--- config.mk ---
export PLATFORM = asap7
export DESIGN_NAME = simon_block_feeder
export DESIGN_NICKNAME = d
export VERILOG_FILES = /design/src/rtl/simon_block_feeder.sv
export SDC_FILE = /design/constraint.sdc
export NUM_CORES = 1
export LEC_CHECK = 0
export BUFFER_PORTS_ARGS = -buffer_cell BUFx2_ASAP7_75t_R
export CORE_MARGIN = 2
export CORE_UTILIZATION = 55
export CORNER = TC
export CTS_CLUSTER_DIAMETER = 8
export DETAILED_ROUTE_END_ITERATION = 6
export GPL_ROUTABILITY_DRIVEN = 0
export GPL_TIMING_DRIVEN = 0
export PLACE_DENSITY = 0.89
export SYNTH_ARGS = -nofsm -noshare
export SYNTH_HDL_FRONTEND = slang
export SYNTH_SLANG_ARGS = --single-unit
--- constraint.sdc ---
# times in ps, capacitances in fF
create_clock -name clk -period 765 [get_ports clk]
set_input_delay 153 -clock clk [delete_from_list [all_inputs] [get_ports clk]]
set_output_delay 153 -clock clk [all_outputs]
set_load 0.5 [all_outputs]
--- src/rtl/simon_block_feeder.sv ---
// Byte-stream to block feeder for the SIMON 48/72 core: packs bytes MSB-first, queues blocks, drives newData/BLOCK.
// Define SIMON_FEEDER_CBC_EN to XOR each presented block with the previous ciphertext (IV after reset).
module simon_block_feeder #(
  parameter int N     = 24,
  parameter int DEPTH = 4
) (
  input  logic                     clk,
  input  logic                     R,
  input  logic [7:0]               byteIn,
  input  logic                     byteValid,
  output logic                     byteReady,
  output logic [1:0][N-1:0]        BLOCK,
  output logic                     newData,
  input  logic                     loadData,
  input  logic                     doneData,
  input  logic [1:0][N-1:0]        outData,
  input  logic [1:0][N-1:0]        IV,
  output logic [$clog2(DEPTH):0]   level
);

  localparam int W   = 2 * N;
  localparam int BPB = W / 8;
  localparam int CW  = (BPB > 1) ? $clog2(BPB) : 1;
  localparam int AW  = $clog2(DEPTH);
  localparam int PW  = $clog2(W);
  localparam logic [CW-1:0] LAST_BYTE = CW'(BPB - 1);
  localparam logic [AW:0]   FULL_LVL  = (AW + 1)'(DEPTH);

  typedef enum logic [1:0] {
    IDLE      = 2'd0,
    PRESENT   = 2'd1,
    WAIT_DONE = 2'd2
  } state_t;

  logic [CW-1:0] cnt_r;
  logic [W-1:0]  asm_r;
  logic [W-1:0]  mem_r [DEPTH];
  logic [AW-1:0] wr_ptr_r;
  logic [AW-1:0] rd_ptr_r;
  logic [AW:0]   level_r;
  state_t        state_r;
  logic [W-1:0]  block_r;
  logic          new_data_r;

  logic          byte_ready_s;
  logic          accept_s;
  logic          push_s;
  logic          pop_s;
  logic [PW-1:0] pos_s;
  logic [W-1:0]  push_word_s;
  logic [W-1:0]  chain_s;
  logic [W-1:0]  head_s;

`ifdef SIMON_FEEDER_CBC_EN
  logic [W-1:0] chain_r;

  // Chain value: IV while in reset, then the last ciphertext the core reported.
  always_ff @(posedge clk) begin
    if (R) begin
      chain_r <= IV;
    end else if ((state_r == WAIT_DONE) && doneData) begin
      chain_r <= outData;
    end
  end

  assign chain_s = chain_r;
`else
  logic unused_s;
  assign unused_s = ^{IV, outData};
  assign chain_s  = {W{1'b0}};
`endif

  // Handshake decode; the last byte of a block may only enter when a FIFO slot is free.
  always_comb begin
    byte_ready_s = !((level_r == FULL_LVL) && (cnt_r == LAST_BYTE));
    accept_s     = byteValid && byte_ready_s;
    push_s       = accept_s && (cnt_r == LAST_BYTE);
    pop_s        = (state_r == PRESENT) && loadData;
    pos_s        = PW'(W - 8) - PW'({cnt_r, 3'b000});
    push_word_s  = {asm_r[W-1:8], byteIn};
    head_s       = mem_r[rd_ptr_r] ^ chain_s;
  end

  // Byte assembly: byte 0 lands in the top byte lane, later bytes move down.
  always_ff @(posedge clk) begin
    if (R) begin
      cnt_r <= {CW{1'b0}};
      asm_r <= {W{1'b0}};
    end else if (accept_s) begin
      asm_r[pos_s +: 8] <= byteIn;
      cnt_r             <= (cnt_r == LAST_BYTE) ? {CW{1'b0}} : cnt_r + 1'b1;
    end
  end

  // FIFO storage; contents need no reset since level gates every read.
  always_ff @(posedge clk) begin
    if (push_s) begin
      mem_r[wr_ptr_r] <= push_word_s;
    end
  end

  // FIFO pointers and occupancy.
  always_ff @(posedge clk) begin
    if (R) begin
      wr_ptr_r <= {AW{1'b0}};
      rd_ptr_r <= {AW{1'b0}};
      level_r  <= {(AW + 1){1'b0}};
    end else begin
      if (push_s) begin
        wr_ptr_r <= wr_ptr_r + 1'b1;
      end
      if (pop_s) begin
        rd_ptr_r <= rd_ptr_r + 1'b1;
      end
      case ({push_s, pop_s})
        2'b10:   level_r <= level_r + 1'b1;
        2'b01:   level_r <= level_r - 1'b1;
        default: level_r <= level_r;
      endcase
    end
  end

  // Issue FSM with registered newData/BLOCK; BLOCK only changes on entry to PRESENT.
  always_ff @(posedge clk) begin
    if (R) begin
      state_r    <= IDLE;
      new_data_r <= 1'b0;
      block_r    <= {W{1'b0}};
    end else begin
      case (state_r)
        IDLE: begin
          if (level_r != {(AW + 1){1'b0}}) begin
            state_r    <= PRESENT;
            new_data_r <= 1'b1;
            block_r    <= head_s;
          end
        end
        PRESENT: begin
          if (loadData) begin
            state_r    <= WAIT_DONE;
            new_data_r <= 1'b0;
          end
        end
        WAIT_DONE: begin
          if (doneData) begin
            state_r <= IDLE;
          end
        end
        default: begin
          state_r    <= IDLE;
          new_data_r <= 1'b0;
        end
      endcase
    end
  end

  assign byteReady = byte_ready_s;
  assign newData   = new_data_r;
  assign BLOCK     = block_r;
  assign level     = level_r;

endmodule

======== After elaboration in Yosys (flattened, before gate mapping) ========
Memories as Yosys holds them, arrays and structs flattened. A register that Yosys moved wholly into a read port is not among the register bits.
Cells that the tools add are included.
W data, S select, Z words.
storage, ports and cells
  flip-flop bits (word level) ............. 61
  bits in writable memories ............... 192
  output and inout bits ................... 53
  logic and storage cells ................. 50
  memories ................................ 1
cells by class
  add/sub/neg operators ................... 7
  equality and inequality tests ........... 9
  shift-type cells ........................ 2
  muxes and demuxes ....................... 12
  bitwise logic cells ..................... 1
  reductions and logical operators ........ 11
memory list
  name   depth  width  read ports  clocked after Yosys merged registers in  wr ports  RTL line  text
  mem_r  4      48     1           1                                        1         37        logic [W-1:0] mem_r [DEPTH];
operators by type and width
  kind                      number
  $bwmux W48                1
  $shift A8 B8 Y48 const A  1
  $shiftx A8 B8 Y48         1
  $neg A6 Y8                1
  $add A3 B1 Y3 const B     2
  $eq A3 B3 Y1 const B      2
  $mux W2                   3
  $ne A2 B2 Y1 const B      3
  $pmux W2 S3               1
  $pmux W3 S2               1
  $reduce_and A3 Y1         2
  $sub A6 B6 Y6 const A     1
  $add A2 B1 Y2 const B     2
  $eq A2 B1 Y1 const B      2
  $eq A2 B2 Y1 const B      2
  $logic_and A1 B1 Y1       4
  $mux W1                   4
  $mux W3                   1
  $pmux W1 S3               1
  $reduce_bool A3 Y1        1
  $sub A3 B1 Y3 const B     1
  $logic_not A2 Y1          1
  $reduce_and A2 Y1         1
  $reduce_bool A2 Y1        1
  other kinds (2)           2

======== Logic depth before layout (Yosys ltp) ========
Gate-level depths: netlist (run 1).
  depth in word-level cells ............... 7
  gate-level depth with buffers ........... 8
  mapped depth without buffers ............ 5

======== Worst setup path before layout (run 1) ========
No wires, ideal clock.
  kind .................................... input port to flip-flop
  start ................................... input byteValid
  end ..................................... memory mem_r[2][27] (netlist bit)
  data arrival time ....................... 328.3 ps
  data required time ...................... 747.5 ps
  path slack .............................. 419.2 ps
  cell stages on the path ................. 8
  path buffers ............................ 3
  cells stage by stage .................... AND2x4 -> OA211x2 -> BUFx6f -> AND3x1 -> BUFx6f -> BUFx4f -> NAND2x1 -> OA21x2
between the ends
  word-level cells in the longest chain between the ends .. 4
RTL lines
  item                           RTL line  text
  from (decl)                    10        input logic byteValid,
  $logic_and A1 B1 Y1            76        accept_s = byteValid && byte_ready_s;
  $logic_and A1 B1 Y1            77        push_s = accept_s && (cnt_r == LAST_BYTE);
  $mux W1                        97        if (push_s) begin
  $mux W1 (not written as such)  98        mem_r[wr_ptr_r] <= push_word_s;
  to (decl)                      37
Every way passes these cells.

======== Worst setup path after layout (run 1) ========
  start ................................... register cnt_r[0]
  end ..................................... output byteReady
between the ends
  word-level cells in the longest chain between the ends .. 3
RTL lines
  item                    RTL line  text
  from (decl)             35        logic [CW-1:0] cnt_r;
  from (signal assigned)  87        cnt_r <= {CW{1'b0}};
  from (signal assigned)  91        cnt_r <= (cnt_r == LAST_BYTE) ? {CW{1'b0}} : cnt_r + 1'b1;
  $eq A3 B3 Y1            75        byte_ready_s = !((level_r == FULL_LVL) && (cnt_r == LAST_BYTE));
  $logic_and A1 B1 Y1     75
  $logic_not A1 Y1        75
  to (decl)               11        output logic byteReady,
Every way passes these cells.

==> results of run 1 <==
==> worst paths after layout <==
kind	depth (start not counted)	slack (ps)	startpoint	endpoint
hold / removal	1	51	mem_r[1][13]	mem_r[1][13]
setup / recovery	4	325	cnt_r[0]	byteReady
hold reg to reg	1	51	mem_r[1][13]	mem_r[1][13]
setup reg to reg	6	456	level[1]	BLOCK[39]
==> report_power, final <==
| group | switching (mW) | leakage (nW) | internal (mW) |
|---|---|---|---|
| clock | 0.153 | 10.8 | 0.198 |
| sequential | 0.0209 | 63.6 | 0.515 |
| combinational | 0.0642 | 142 | 0.0741 |
==> logic make-up after synthesis <==
family	count (synthesis)	synth area share (%)
buf+inv	217	7.77
compound gates	391	25.5
xor+xnor	5	0.433
simple gates	419	20.2
flops	293	46.2
==> flip-flops by register name, summed over array words and instances (netlist names) <==
| name | cells |
|---|---|
| level | 3 |
| cnt_r | 3 |
| state_r | 2 |
| BLOCK | 48 |
| mem_r | 192 |
| newData | 1 |
| rd_ptr_r | 2 |
| wr_ptr_r | 2 |
| asm_r | 40 |
==> worst max-delay path, stage by stage (launching register included) <==
cell and delay (ps):
DFFHQNx1 71, OR2x2 36, OR4x1 38, BUFx2 26
BUFx2 21
==> cell usage in the layout, fill, tap and decap left out, drive strengths merged <==
cell | Yosys | final
DFFHQN | 293 | 293
BUF | 105 | 223
AND2 | 184 | 184
NAND2 | 141 | 141
OA211 | 138 | 138
AOI21 | 122 | 122
INV | 112 | 112
OR3 | 59 | 59
OA21 | 51 | 51
AOI211 | 49 | 49
AO21 | 28 | 28
NOR2 | 18 | 18
AND3 | 9 | 9
XNOR2 | 5 | 5
OR2 | 3 | 3
OR4 | 2 | 2
AND4 | 2 | 2
AO211 | 1 | 1
OAI21 | 1 | 1
NAND3 | 1 | 1
AO22 | 1 | 1
==> metrics by stage <==
step | total power, mW | setup slack [ps] | hold slack, ps
after CTS | 1.03 | 324 | 51.9
after floorplan | 0.649 | 419 | 50.1
final | 1.03 | 325 | 51.4
after global routing | 1.05 | 314 | 53.2
after global placement | 0.689 | 376 | 51.1
after detailed placement | 0.691 | 374 | 51.7
==> synthesized netlist by cell type <==
library cell  count
NOR2x1           18
AO22x1            1
AND3x2            1
OR3x1            59
BUFx6f           10
BUFx12f           4
BUFx4f            5
AND2x2          175
AO21x2            8
AOI211x1         49
AND4x1            2
INVx2             1
OR2x2             3
XNOR2x2           5
OA21x2           51
OA211x2         138
OR4x1             2
BUFx2            78
DFFHQNx1        293
AOI21x1         122
AND2x4            9
AO21x1           20
AND3x1            8
INVx1           111
NAND2x1         141
NAND3x1           1
BUFx3             8
OAI21x1           1
AO211x2           1
==> metal layers <==
layer	global-route usage (%)	wire (µm)
M3	18.9	1880
M4	2.10	429
M7	0	0
M5	1.54	67
M6	0	0
M2	20.8	1400
==> area by class of cell <==
cell class,instances,area (µm²)
Buffer,105,9.48
Inverter,112,4.91
Timing Repair Buffer,64,4.67
Sequential cell,293,85.4
Tap cell,134,3.91
Multi-Input combinational cell,815,85.3
Clock buffer,54,8.14
Fill cell,1560,128
==> load_flow_metrics.sql, run 1 <==
INSERT INTO impl_metrics (metric_group, metric, value, unit) VALUES
('floorplan', 'core_area', '330', 'µm²'),
('floorplan', 'ioPinCount', '162', ''),
('floorplan', 'initial_core_util', '56.1', '%'),
('sta', 'setup-tns-final', '0', 'ps'),
('floorplan', 'dieHeight', '22.3', 'µm'),
('clock_tree', 'cts_hold_repair.buffers', '0', ''),
('flow_run', 'max_cap_viol_count', '0', ''),
('sta', 'final-max-slew-violation-count', '0', ''),
('sta', 'slew-limit-headroom', '77.5', '%'),
('detailed_routing', 'drt_pass1_iterations', '4', ''),
('worst_setup_path', 'category_of_the_most_critical_setup_path', 'flip-flop to output port', ''),
('global_routing', 'grt_start_max_net_pins', '13', ''),
('clock_tree', 'cts.path.max_buffers', '3', ''),
('worst_setup_path', 'worstSetupStartpointType', 'flip-flop', ''),
('clock_tree', 'clk_root_buffer_cell', 'BUFx4', ''),
('clock_tree', 'postCtsResizedCells', '0', ''),
('placed_design', 'buffer_ports.inserted', '64', ''),
('power_and_ir_drop', 'vdd_ir_drop_max', '0.00170', 'V'),
('sta', 'maxClockFrequency', '2270', 'MHz'),
('sta', 'report.final.setup_viol', '0', ''),
('final_layout', 'layout-area-overhead-vs-synth', '9.03', '%'),
('clock_tree', 'clk-insertion-delay-late', '93', 'ps'),
('global_routing', 'first_global_vias', '11200', ''),
('final_layout', 'post-route-util', '61.1', '%'),
('synthesis', 'synth_top_area_cell', 'DFFHQNx1', ''),
('final_layout', 'nets', '1535', ''),
('synthesis', 'post_synth_instance_area', '185', 'µm²'),
('worst_setup_path', 'crit_required', '612', 'ps'),
('clock_tree', 'cts_setup_buffers', '0', ''),
('detailed_routing', 'vias_per_cell', '7.59', ''),
('synthesis', 'number_of_warnings_printed_during_yosys_synthesis', '1', ''),
('sta', 'fin_skew', '5.98', 'ps'),
('run_status', 'outcome', 'complete, no violations', ''),
('global_routing', 'gr-total-overflow', '0', ''),
('sta', 'unrepaired_setup_endpoints_after_global_routing', 'false', ''),
('detailed_routing', 'postRouteWirelength', '3780', 'µm'),
('synthesis', 'synth_area_leaders', 'DFFHQNx1 46%, OA211x2 8.7%, AND2x2 8.3%', ''),
('synthesis', 'synthesized_netlist_cell_count', '1325', ''),
('synthesis', 'ys_ff_latch', '293', ''),
('synthesis', 'synth_seq_area_share', '46.2', '%'),
('final_layout', 'finalInstanceArea', '202', 'µm²'),
('sta', 'finalCriticalPeriod', '440', 'ps'),
('placed_design', 'dp_hpwl', '2690', 'µm'),
('power_and_ir_drop', 'leakage_power_figure', '216', 'nW'),
('final_layout', 'antennaDiodeCount', '0', ''),
('worst_setup_path', 'arrival', '287', 'ps'),
('placed_design', 'place_area', '194', 'µm²'),
('sta', 'tightest_slew', '72.1', 'ps'),
('floorplan', 'fp-row-count', '67', ''),
('clock_tree', 'clock_sinks', '293', ''),
('clock_tree', 'clk_transition_reported_paths', '16', 'ps'),
('synthesis', 'nets_in_the_synthesized_netlist', '1434', ''),
('detailed_routing', 'drt-wirelength-per-cell', '2.39', 'µm'),
('placed_design', 'dp.cells', '1523', ''),
('clock_tree', 'cts_inserted_buffers', '35', ''),
('worst_setup_path', 'worst_setup_path_end_kind', 'output port', ''),
('power_and_ir_drop', 'power_per_cell_area', '5080', 'nW/µm²'),
('synthesis', 'synth_cell_types', '29', ''),
('worst_setup_path', 'critPathMaxFanout', '6', ''),
('detailed_routing', 'drc_errors', '0', ''),
('sta', 'fin_crit_sh', '57.5', '%'),
('floorplan', 'dieWidth', '22.3', 'µm'),
('final_layout', 'final_layout_size_suffix_gt1_share', '42.6', '%'),
('synthesis', 'post-synth-top-area-fraction', '46.2', '%'),
('floorplan', 'die_area', '499', 'µm²'),
('min_path', 'hold_class', 'flip-flop to flip-flop', ''),
('sta', 'finalHoldViolCount', '0', ''),
('detailed_routing', 'vias', '12000', ''),
('global_routing', 'globalRouteTotalUtil', '8.99', '%'),
('detailed_routing', 'drt-initial-drc-count', '292', ''),
('clock_tree', 'cts_htree_levels', '2', ''),
('final_layout', 'final_cells', '1577', ''),
('detailed_routing', 'postRouteAntennaNets', '0', ''),
('global_routing', 'grt_first_pass_wirelength', '5900', 'µm'),
('synthesis', 'avgSynthCellArea', '0.140', 'µm²'),
('clock_tree', 'clock_tree_from_tritoncts', 'done', '');
No activity file was read; power rests on OpenSTA's default activity.
==> inputs of run 2 (changes only) <==
--- a/config.mk
+++ b/config.mk
@@ -5,15 +5,16 @@
 export SDC_FILE = /design/constraint.sdc
 export NUM_CORES = 1
 export LEC_CHECK = 0
+export ABC_AREA = 1
 export BUFFER_PORTS_ARGS = -buffer_cell BUFx2_ASAP7_75t_R
 export CORE_MARGIN = 2
-export CORE_UTILIZATION = 55
+export CORE_UTILIZATION = 53
 export CORNER = TC
 export CTS_CLUSTER_DIAMETER = 8
 export DETAILED_ROUTE_END_ITERATION = 6
 export GPL_ROUTABILITY_DRIVEN = 0
 export GPL_TIMING_DRIVEN = 0
-export PLACE_DENSITY = 0.89
+export PLACE_DENSITY = 0.9
 export SYNTH_ARGS = -nofsm -noshare
 export SYNTH_HDL_FRONTEND = slang
 export SYNTH_SLANG_ARGS = --single-unit
==> constraint.sdc (replaced) <==
# times in ps, capacitances in fF
create_clock -name clk -period 390 [get_ports clk]
set_input_delay 78 -clock clk [delete_from_list [all_inputs] [get_ports clk]]
set_output_delay 78 -clock clk [all_outputs]
set_load 0.5 [all_outputs]
==> run 2 against run 1 <==
Largest cell class unchanged. Worst setup slack got worse by 280 ps. Flip-flop and latch count did not move. Global-route usage fell by 0.37 points. Highest routed layer is now M7.
==> load_flow_metrics.sql, run 2 <==
INSERT INTO impl_metrics (metric_group, metric, value, unit) VALUES
('placed_design', 'buffer_ports.inserted', '63', ''),
('floorplan', 'fp-row-count', '68', ''),
('floorplan', 'core_area', '340', 'µm²'),
('power_and_ir_drop', 'leakage_power_figure', '212', 'nW'),
('worst_setup_path', 'category_of_the_most_critical_setup_path', 'flip-flop to output port', ''),
('sta', 'tightest_slew', '81.1', 'ps'),
('global_routing', 'grt_start_max_net_pins', '12', ''),
('clock_tree', 'cts.path.max_buffers', '3', ''),
('global_routing', 'grt_first_pass_wirelength', '5740', 'µm'),
('final_layout', 'number_of_fill_cells', '1567', ''),
('final_layout', 'final_cell_mix', '293 x DFFHQNx1, 237 x AO21x1, 195 x NOR2x1, 150 x AO21x2, 129 x BUFx2', ''),
('sta', 'unrepaired_setup_endpoints_after_global_routing', 'false', ''),
('sta', 'report.final.setup_viol', '0', ''),
('global_routing', 'gr-total-overflow', '0', ''),
('worst_setup_path', 'critPathMaxFanout', '5', ''),
('clock_tree', 'clk_root_buffer_cell', 'BUFx4', ''),
('detailed_routing', 'route.m3.wl', '1800', 'µm'),
('final_layout', 'top_register', 'mem_r', ''),
('floorplan', 'die_area', '512', 'µm²'),
('sta', 'finalHoldViolCount', '0', ''),
('clock_tree', 'clk-insertion-delay-late', '94', 'ps'),
('sta', 'slew-limit-headroom', '74.7', '%'),
('detailed_routing', 'postRouteWirelength', '3740', 'µm'),
('sta', 'fin_crit_sh', '89.2', '%'),
('synthesis', 'synth_top_cells_by_count', '293 x DFFHQNx1, 237 x AO21x1, 195 x NOR2x1, 150 x AO21x2, 113 x INVx1', ''),
('min_path', 'hold_class', 'input pin to flip-flop', ''),
('final_layout', 'antennaDiodeCount', '0', ''),
('power_and_ir_drop', 'power_per_cell_area', '9380', 'nW/µm²'),
('detailed_routing', 'postRouteAntennaNets', '0', ''),
('synthesis', 'synth_top_area_cell', 'DFFHQNx1', ''),
('clock_tree', 'cts_htree_levels', '2', ''),
('worst_setup_path', 'arrival', '270', 'ps'),
('sta', 'fin_skew', '6.22', 'ps'),
('synthesis', 'ys_async_sr_fraction', '0', '%'),
('clock_tree', 'clock_tree_from_tritoncts', 'done', ''),
('worst_setup_path', 'worstSetupStartpointType', 'flip-flop', ''),
('detailed_routing', 'drc_errors', '0', ''),
('synthesis', 'synth_seq_area_share', '46.5', '%'),
('power_and_ir_drop', 'vdd_ir_drop_max', '0.00313', 'V'),
('worst_setup_path', 'critical_path.startpoint', 'cnt_r[1]', ''),
('final_layout', 'finalInstanceArea', '201', 'µm²'),
('worst_setup_path', 'regToRegStartpoint', 'level[1]', ''),
('synthesis', 'ys_ff_latch', '293', ''),
('global_routing', 'first_global_vias', '10900', ''),
('power_and_ir_drop', 'design_power_total', '1.88', 'mW'),
('synthesis', 'avgSynthCellArea', '0.139', 'µm²'),
('sta', 'finalCriticalPeriod', '348', 'ps'),
('final_layout', 'total_area_of_multi_input_combinational_cells', '79.9', 'µm²'),
('sta', 'final-max-slew-violation-count', '0', ''),
('synthesis', 'synthesized_netlist_cell_count', '1325', ''),
('synthesis', 'ys_dominant_reg_cell', 'DFFHQNx1', ''),
('worst_setup_path', 'crit_required', '312', 'ps'),
('synthesis', 'post-synth-top-area-fraction', '46.5', '%'),
('detailed_routing', 'vias', '12000', ''),
('final_layout', 'layout-area-overhead-vs-synth', '9.19', '%'),
('floorplan', 'ioPinCount', '162', ''),
('worst_setup_path', 'worst_setup_path_end_kind', 'output port', ''),
('clock_tree', 'postCtsResizedCells', '0', ''),
('final_layout', 'layout_commonest_cell', 'DFFHQNx1', ''),
('detailed_routing', 'm4_wirelength', '463', 'µm'),
('flow_run', 'max_cap_viol_count', '0', ''),
('detailed_routing', 'drt-wirelength-per-cell', '2.36', 'µm'),
('final_layout', 'nets', '1535', ''),
('synthesis', 'synth_cell_types', '29', ''),
('placed_design', 'place_area', '192', 'µm²'),
('min_path', 'worstHoldStart', 'doneData', ''),
('synthesis', 'synth.most_common_cell', 'DFFHQNx1', ''),
('min_path', 'timing.hold.worst_path_depth', '3', ''),
('sta', 'maxClockFrequency', '2870', 'MHz'),
('clock_tree', 'cts_hold_repair.buffers', '0', ''),
('run_status', 'outcome', 'complete, no violations', ''),
('worst_setup_path', 'r2r_setup_slack', '70', 'ps'),
('floorplan', 'dieHeight', '22.6', 'µm'),
('detailed_routing', 'm2_length', '1370', 'µm'),
('floorplan', 'dieWidth', '22.6', 'µm'),
('placed_design', 'dp_hpwl', '2600', 'µm'),
('floorplan', 'initial_core_util', '54.0', '%'),
('final_layout', 'final_layout_size_suffix_gt1_share', '30.5', '%'),
('clock_tree', 'clock_sinks', '293', ''),
('clock_tree', 'clk_transition_reported_paths', '16', 'ps'),
('worst_setup_path', 'critical_path.reg2reg.endpoint', 'BLOCK[26]', ''),
('clock_tree', 'cts_setup_buffers', '0', ''),
('synthesis', 'number_of_warnings_printed_during_yosys_synthesis', '1', ''),
('final_layout', 'largest_register_ff_count', '192', ''),
('global_routing', 'globalRouteTotalUtil', '8.62', '%'),
('synthesis', 'post_synth_instance_area', '184', 'µm²'),
('synthesis', 'synth_area_leaders', 'DFFHQNx1 46%, AO21x1 11%, NOR2x1 9.3%', ''),
('detailed_routing', 'drt-initial-drc-count', '252', ''),
('final_layout', 'area.sequential', '85.4', 'µm²'),
('detailed_routing', 'drt_pass1_iterations', '6', ''),
('worst_setup_path', 'timing.reg2reg.worst_path_depth', '7', ''),
('synthesis', 'nets_in_the_synthesized_netlist', '1434', ''),
('detailed_routing', 'vias_per_cell', '7.61', ''),
('min_path', 'worst_hold_path.endpoint', 'state_r[1]', ''),
('sta', 'setup-tns-final', '0', 'ps'),
('clock_tree', 'cts_inserted_buffers', '36', '');
[run 2: changes by cell type after synthesis, sizes merged, moves of 56 or more]
cell	before	now
NOR2	18	196
NAND2	141	41
OA211	138	32
AO21	28	387
AOI21	122	4
OR3	59	3
AND2	184	2
[run 2: report_power, final]
| group | internal [mW] | total [mW] | switching (mW) |
|---|---|---|---|
| Combinational | 0.108 | 0.207 | 0.0987 |
| Clock | 0.371 | 0.678 | 0.307 |
| Sequential | 0.969 | 0.996 | 0.0275 |
[run 2: per-stage QoR]
stage,instances,hold slack (ps),utilization (%),worst slack (ps)
after global routing,1582,6.12,59.0,27.7
after global placement,1524,58.5,56.6,75.1
final,1582,10.4,59.0,42.1
after CTS,1582,8.17,59.0,39.4
after floorplan,1325,56.5,-,112
after detailed placement,1524,58.0,56.6,72.9
[run 2: logic make-up (layout without fill, tap and decap cells)]
| logic type | count (synthesis) | count (layout) | synth area share [%] |
|---|---|---|---|
| compound gates | 499 | 499 | 28.1 |
| xor+xnor | 1 | 1 | 0.0873 |
| buf+inv | 222 | 343 | 10.0 |
| flops | 293 | 293 | 46.5 |
| simple gates | 310 | 310 | 15.3 |
[run 2: final cells by class]
| class | instances | share of cell area [%] |
|---|---|---|
| Sequential cell | 293 | 42.6 |
| Multi-Input combinational cell | 810 | 39.8 |
| Buffer | 106 | 6.63 |
| Clock buffer | 56 | 3.95 |
| Inverter | 116 | 2.55 |
| Timing Repair Buffer | 63 | 2.29 |
| Tap cell | 136 | 1.98 |
| Clock inverter | 2 | 0.196 |
[run 2: worst max path at each step]
stage	slack, ps	cells after the start	end
global route	28	4	byteReady
finish	42	4	byteReady
detailed placement	73	7	BLOCK[26]
global placement	75	7	BLOCK[32]
floorplan	112	8	mem_r[3][32]
CTS	39	4	byteReady
[run 2: metal layers]
layer  global-route usage (%)  share of wire [%]  up-vias
M2                       20.3                 37     6501
M5                       1.67                2.6        3
M7                      0.111               0.13        -
M3                       17.6                 48      794
M6                     0.0241              0.054        3
M4                       2.10                 12      110
M1                          -                  -     4627
[run 2: critical path, cell delays in order (launching register included)]
cell and delay, ps:
DFFHQNx1 69, INVx1 34, NOR3x1 26, NAND2x1 23
BUFx2 24
==> inputs of run 3 (changes only) <==
--- a/config.mk
+++ b/config.mk
@@ -8,13 +8,14 @@
 export ABC_AREA = 1
 export BUFFER_PORTS_ARGS = -buffer_cell BUFx2_ASAP7_75t_R
 export CORE_MARGIN = 2
-export CORE_UTILIZATION = 53
+export CORE_UTILIZATION = 55
 export CORNER = TC
+export CTS_BUF_LIST = BUFx8_ASAP7_75t_R
 export CTS_CLUSTER_DIAMETER = 8
 export DETAILED_ROUTE_END_ITERATION = 6
 export GPL_ROUTABILITY_DRIVEN = 0
 export GPL_TIMING_DRIVEN = 0
-export PLACE_DENSITY = 0.9
+export PLACE_DENSITY = 0.86
 export SYNTH_ARGS = -nofsm -noshare
 export SYNTH_HDL_FRONTEND = slang
 export SYNTH_SLANG_ARGS = --single-unit
==> run 3 against run 2 <==
Clock-buffer cell count down 11. Flip-flop and latch count unchanged. Non-clock buffer count is the same. Sequential share of layout area barely moved. Register-to-register slack worse by 5 ps. Power rose by 1.3%. Die area is 3.0% lower. Sequential power about the same. Worst setup slack better by 11 ps. Cell count fell by 0.19%. Worst hold slack better by 14 ps. Largest cell class unchanged.
==> load_flow_metrics.sql, run 3 (synthesis results as in run 2) <==
INSERT INTO impl_metrics (metric_group, metric, value, unit) VALUES
('worst_setup_path', 'timing.reg2reg.worst_path_depth', '7', ''),
('worst_setup_path', 'r2r_setup_slack', '65', 'ps'),
('min_path', 'worstHoldStart', 'doneData', ''),
('worst_setup_path', 'critical_path.reg2reg.endpoint', 'BLOCK[33]', ''),
('final_layout', 'number_of_fill_cells', '1603', ''),
('sta', 'slew-limit-headroom', '71.9', '%'),
('sta', 'finalCriticalPeriod', '337', 'ps'),
('final_layout', 'largest_register_ff_count', '192', ''),
('final_layout', 'layout-area-overhead-vs-synth', '9.24', '%'),
('sta', 'finalHoldViolCount', '0', ''),
('clock_tree', 'cts_inserted_buffers', '35', ''),
('global_routing', 'grt_first_pass_wirelength', '5790', 'µm'),
('clock_tree', 'cts.path.max_buffers', '3', ''),
('sta', 'unrepaired_setup_endpoints_after_global_routing', 'false', ''),
('clock_tree', 'clock_sinks', '293', ''),
('worst_setup_path', 'worst_setup_path_end_kind', 'output port', ''),
('power_and_ir_drop', 'vdd_ir_drop_max', '0.00302', 'V'),
('floorplan', 'core_area', '329', 'µm²'),
('min_path', 'worst_hold_path.endpoint', 'state_r[1]', ''),
('floorplan', 'ioPinCount', '162', ''),
('detailed_routing', 'drt-wirelength-per-cell', '2.36', 'µm'),
('worst_setup_path', 'critPathMaxFanout', '5', ''),
('worst_setup_path', 'category_of_the_most_critical_setup_path', 'flip-flop to output port', ''),
('detailed_routing', 'vias_per_cell', '7.59', ''),
('final_layout', 'final_cells', '1579', ''),
('clock_tree', 'clk-insertion-delay-late', '80', 'ps'),
('final_layout', 'layout_commonest_cell', 'DFFHQNx1', ''),
('placed_design', 'detailedPlace.worstSlack', '70.5', 'ps'),
('sta', 'fin_hold_ws', '24.3', 'ps'),
('clock_tree', 'cts_hold_repair.buffers', '0', ''),
('power_and_ir_drop', 'leakage_power_figure', '212', 'nW'),
('worst_setup_path', 'regToRegStartpoint', 'level[1]', ''),
('placed_design', 'buffer_ports.inserted', '63', ''),
('floorplan', 'initial_core_util', '55.8', '%'),
('global_routing', 'gr-total-overflow', '0', ''),
('sta', 'maxClockFrequency', '2970', 'MHz'),
('worst_setup_path', 'crit_required', '312', 'ps'),
('placed_design', 'dp.cells', '1522', ''),
('sta', 'setup-tns-final', '0', 'ps'),
('detailed_routing', 'drc_errors', '0', ''),
('sta', 'fin_skew', '4.53', 'ps'),
('detailed_routing', 'drt_pass1_iterations', '4', ''),
('floorplan', 'dieHeight', '22.3', 'µm'),
('final_layout', 'final_cell_mix', '293 x DFFHQNx1, 237 x AO21x1, 195 x NOR2x1, 150 x AO21x2', ''),
('placed_design', 'dp_hpwl', '2620', 'µm'),
('sta', 'tightest_slew', '90.1', 'ps'),
('final_layout', 'nets', '1534', ''),
('floorplan', 'dieWidth', '22.3', 'µm'),
('clock_tree', 'clk_transition_reported_paths', '15', 'ps'),
('sta', 'worst_slack', '52.8', 'ps'),
('detailed_routing', 'postRouteWirelength', '3730', 'µm'),
('global_routing', 'globalRouteTotalUtil', '8.85', '%'),
('detailed_routing', 'drt-initial-drc-count', '291', ''),
('worst_setup_path', 'worstSetupStartpointType', 'flip-flop', ''),
('clock_tree', 'clk_root_buffer_cell', 'BUFx8', ''),
('clock_tree', 'clock_tree_from_tritoncts', 'done', ''),
('sta', 'final-max-slew-violation-count', '0', ''),
('clock_tree', 'cts_htree_levels', '2', ''),
('run_status', 'outcome', 'complete, no violations', ''),
('detailed_routing', 'vias', '12000', ''),
('final_layout', 'antennaDiodeCount', '0', ''),
('floorplan', 'fp-row-count', '67', ''),
('worst_setup_path', 'arrival', '259', 'ps'),
('min_path', 'timing.hold.worst_path_depth', '3', ''),
('clock_tree', 'cts_setup_buffers', '0', ''),
('min_path', 'hold_class', 'input pin to flip-flop', ''),
('sta', 'report.final.setup_viol', '0', ''),
('worst_setup_path', 'critical_path.startpoint', 'cnt_r[1]', ''),
('sta', 'fin_crit_sh', '86.5', '%'),
('power_and_ir_drop', 'power_per_cell_area', '9490', 'nW/µm²'),
('global_routing', 'grt_start_max_net_pins', '13', ''),
('final_layout', 'final_layout_size_suffix_gt1_share', '30.0', '%'),
('floorplan', 'die_area', '496', 'µm²'),
('final_layout', 'top_register', 'mem_r', ''),
('clock_tree', 'postCtsResizedCells', '0', ''),
('detailed_routing', 'postRouteAntennaNets', '0', ''),
('global_routing', 'first_global_vias', '10900', ''),
('flow_run', 'max_cap_viol_count', '0', '');
[run 3: cell count changes in the layout (fill, tap and decap cells not counted), moves of 4 or more]
cell	delta
INVx2	+4
INVx1	+7
BUFx2	-9
BUFx4f	-10
BUFx8	+13
BUFx4	-5
[run 3: metrics by stage]
stage	power (mW)	util [%]	instance area, µm²
finish	1.91	61.0	201
global route	1.95	61.0	201
CTS	1.91	61.0	201
detailed placement	1.23	58.4	192
global placement	1.23	58.4	192
floorplan	1.18	-	184
[run 3: worst max-delay path, cell delays in order, from the launching register on]
cell	delay, ps
DFFHQNx1	69
INVx1	36
NOR3x1	27
NAND2x1	23
BUFx2	24
[run 3: how the worst max path moves through the flow]
| stage | slack, ps | cells after the start | end |
|---|---|---|---|
| detailed placement | 71 | 7 | BLOCK[20] |
| finish | 53 | 4 | byteReady |
| global route | 41 | 4 | byteReady |
| global placement | 73 | 7 | BLOCK[29] |
| floorplan | 112 | 8 | mem_r[3][32] |
| CTS | 51 | 4 | byteReady |
[run 3: layout make-up]
type | instances | area, µm² | share of cell area, %
multi-input cells | 810 | 79.9 | 39.8
clock inverters | 12 | 0.612 | 0.305
repair buffers | 63 | 4.59 | 2.29
inverters | 116 | 5.12 | 2.55
clock buffers | 45 | 7.87 | 3.92
plain buffers | 106 | 13.3 | 6.63
flip-flops and latches | 293 | 85.4 | 42.6
well taps | 134 | 3.91 | 1.95
[run 3: where the power goes]
| group | switching [mW] | total (mW) | internal, mW |
|---|---|---|---|
| Combinational | 0.0991 | 0.208 | 0.108 |
| Clock | 0.306 | 0.702 | 0.396 |
| Sequential | 0.0276 | 0.997 | 0.969 |
| Total | 0.433 | 1.91 | 1.47 |
[run 3: per-layer routing]
metal | global-route usage, % | wire, µm
M7 | 0 | 0
M6 | 0 | 0
M5 | 1.89 | 113
M4 | 1.90 | 414
M3 | 18.0 | 1800
M2 | 21.0 | 1400
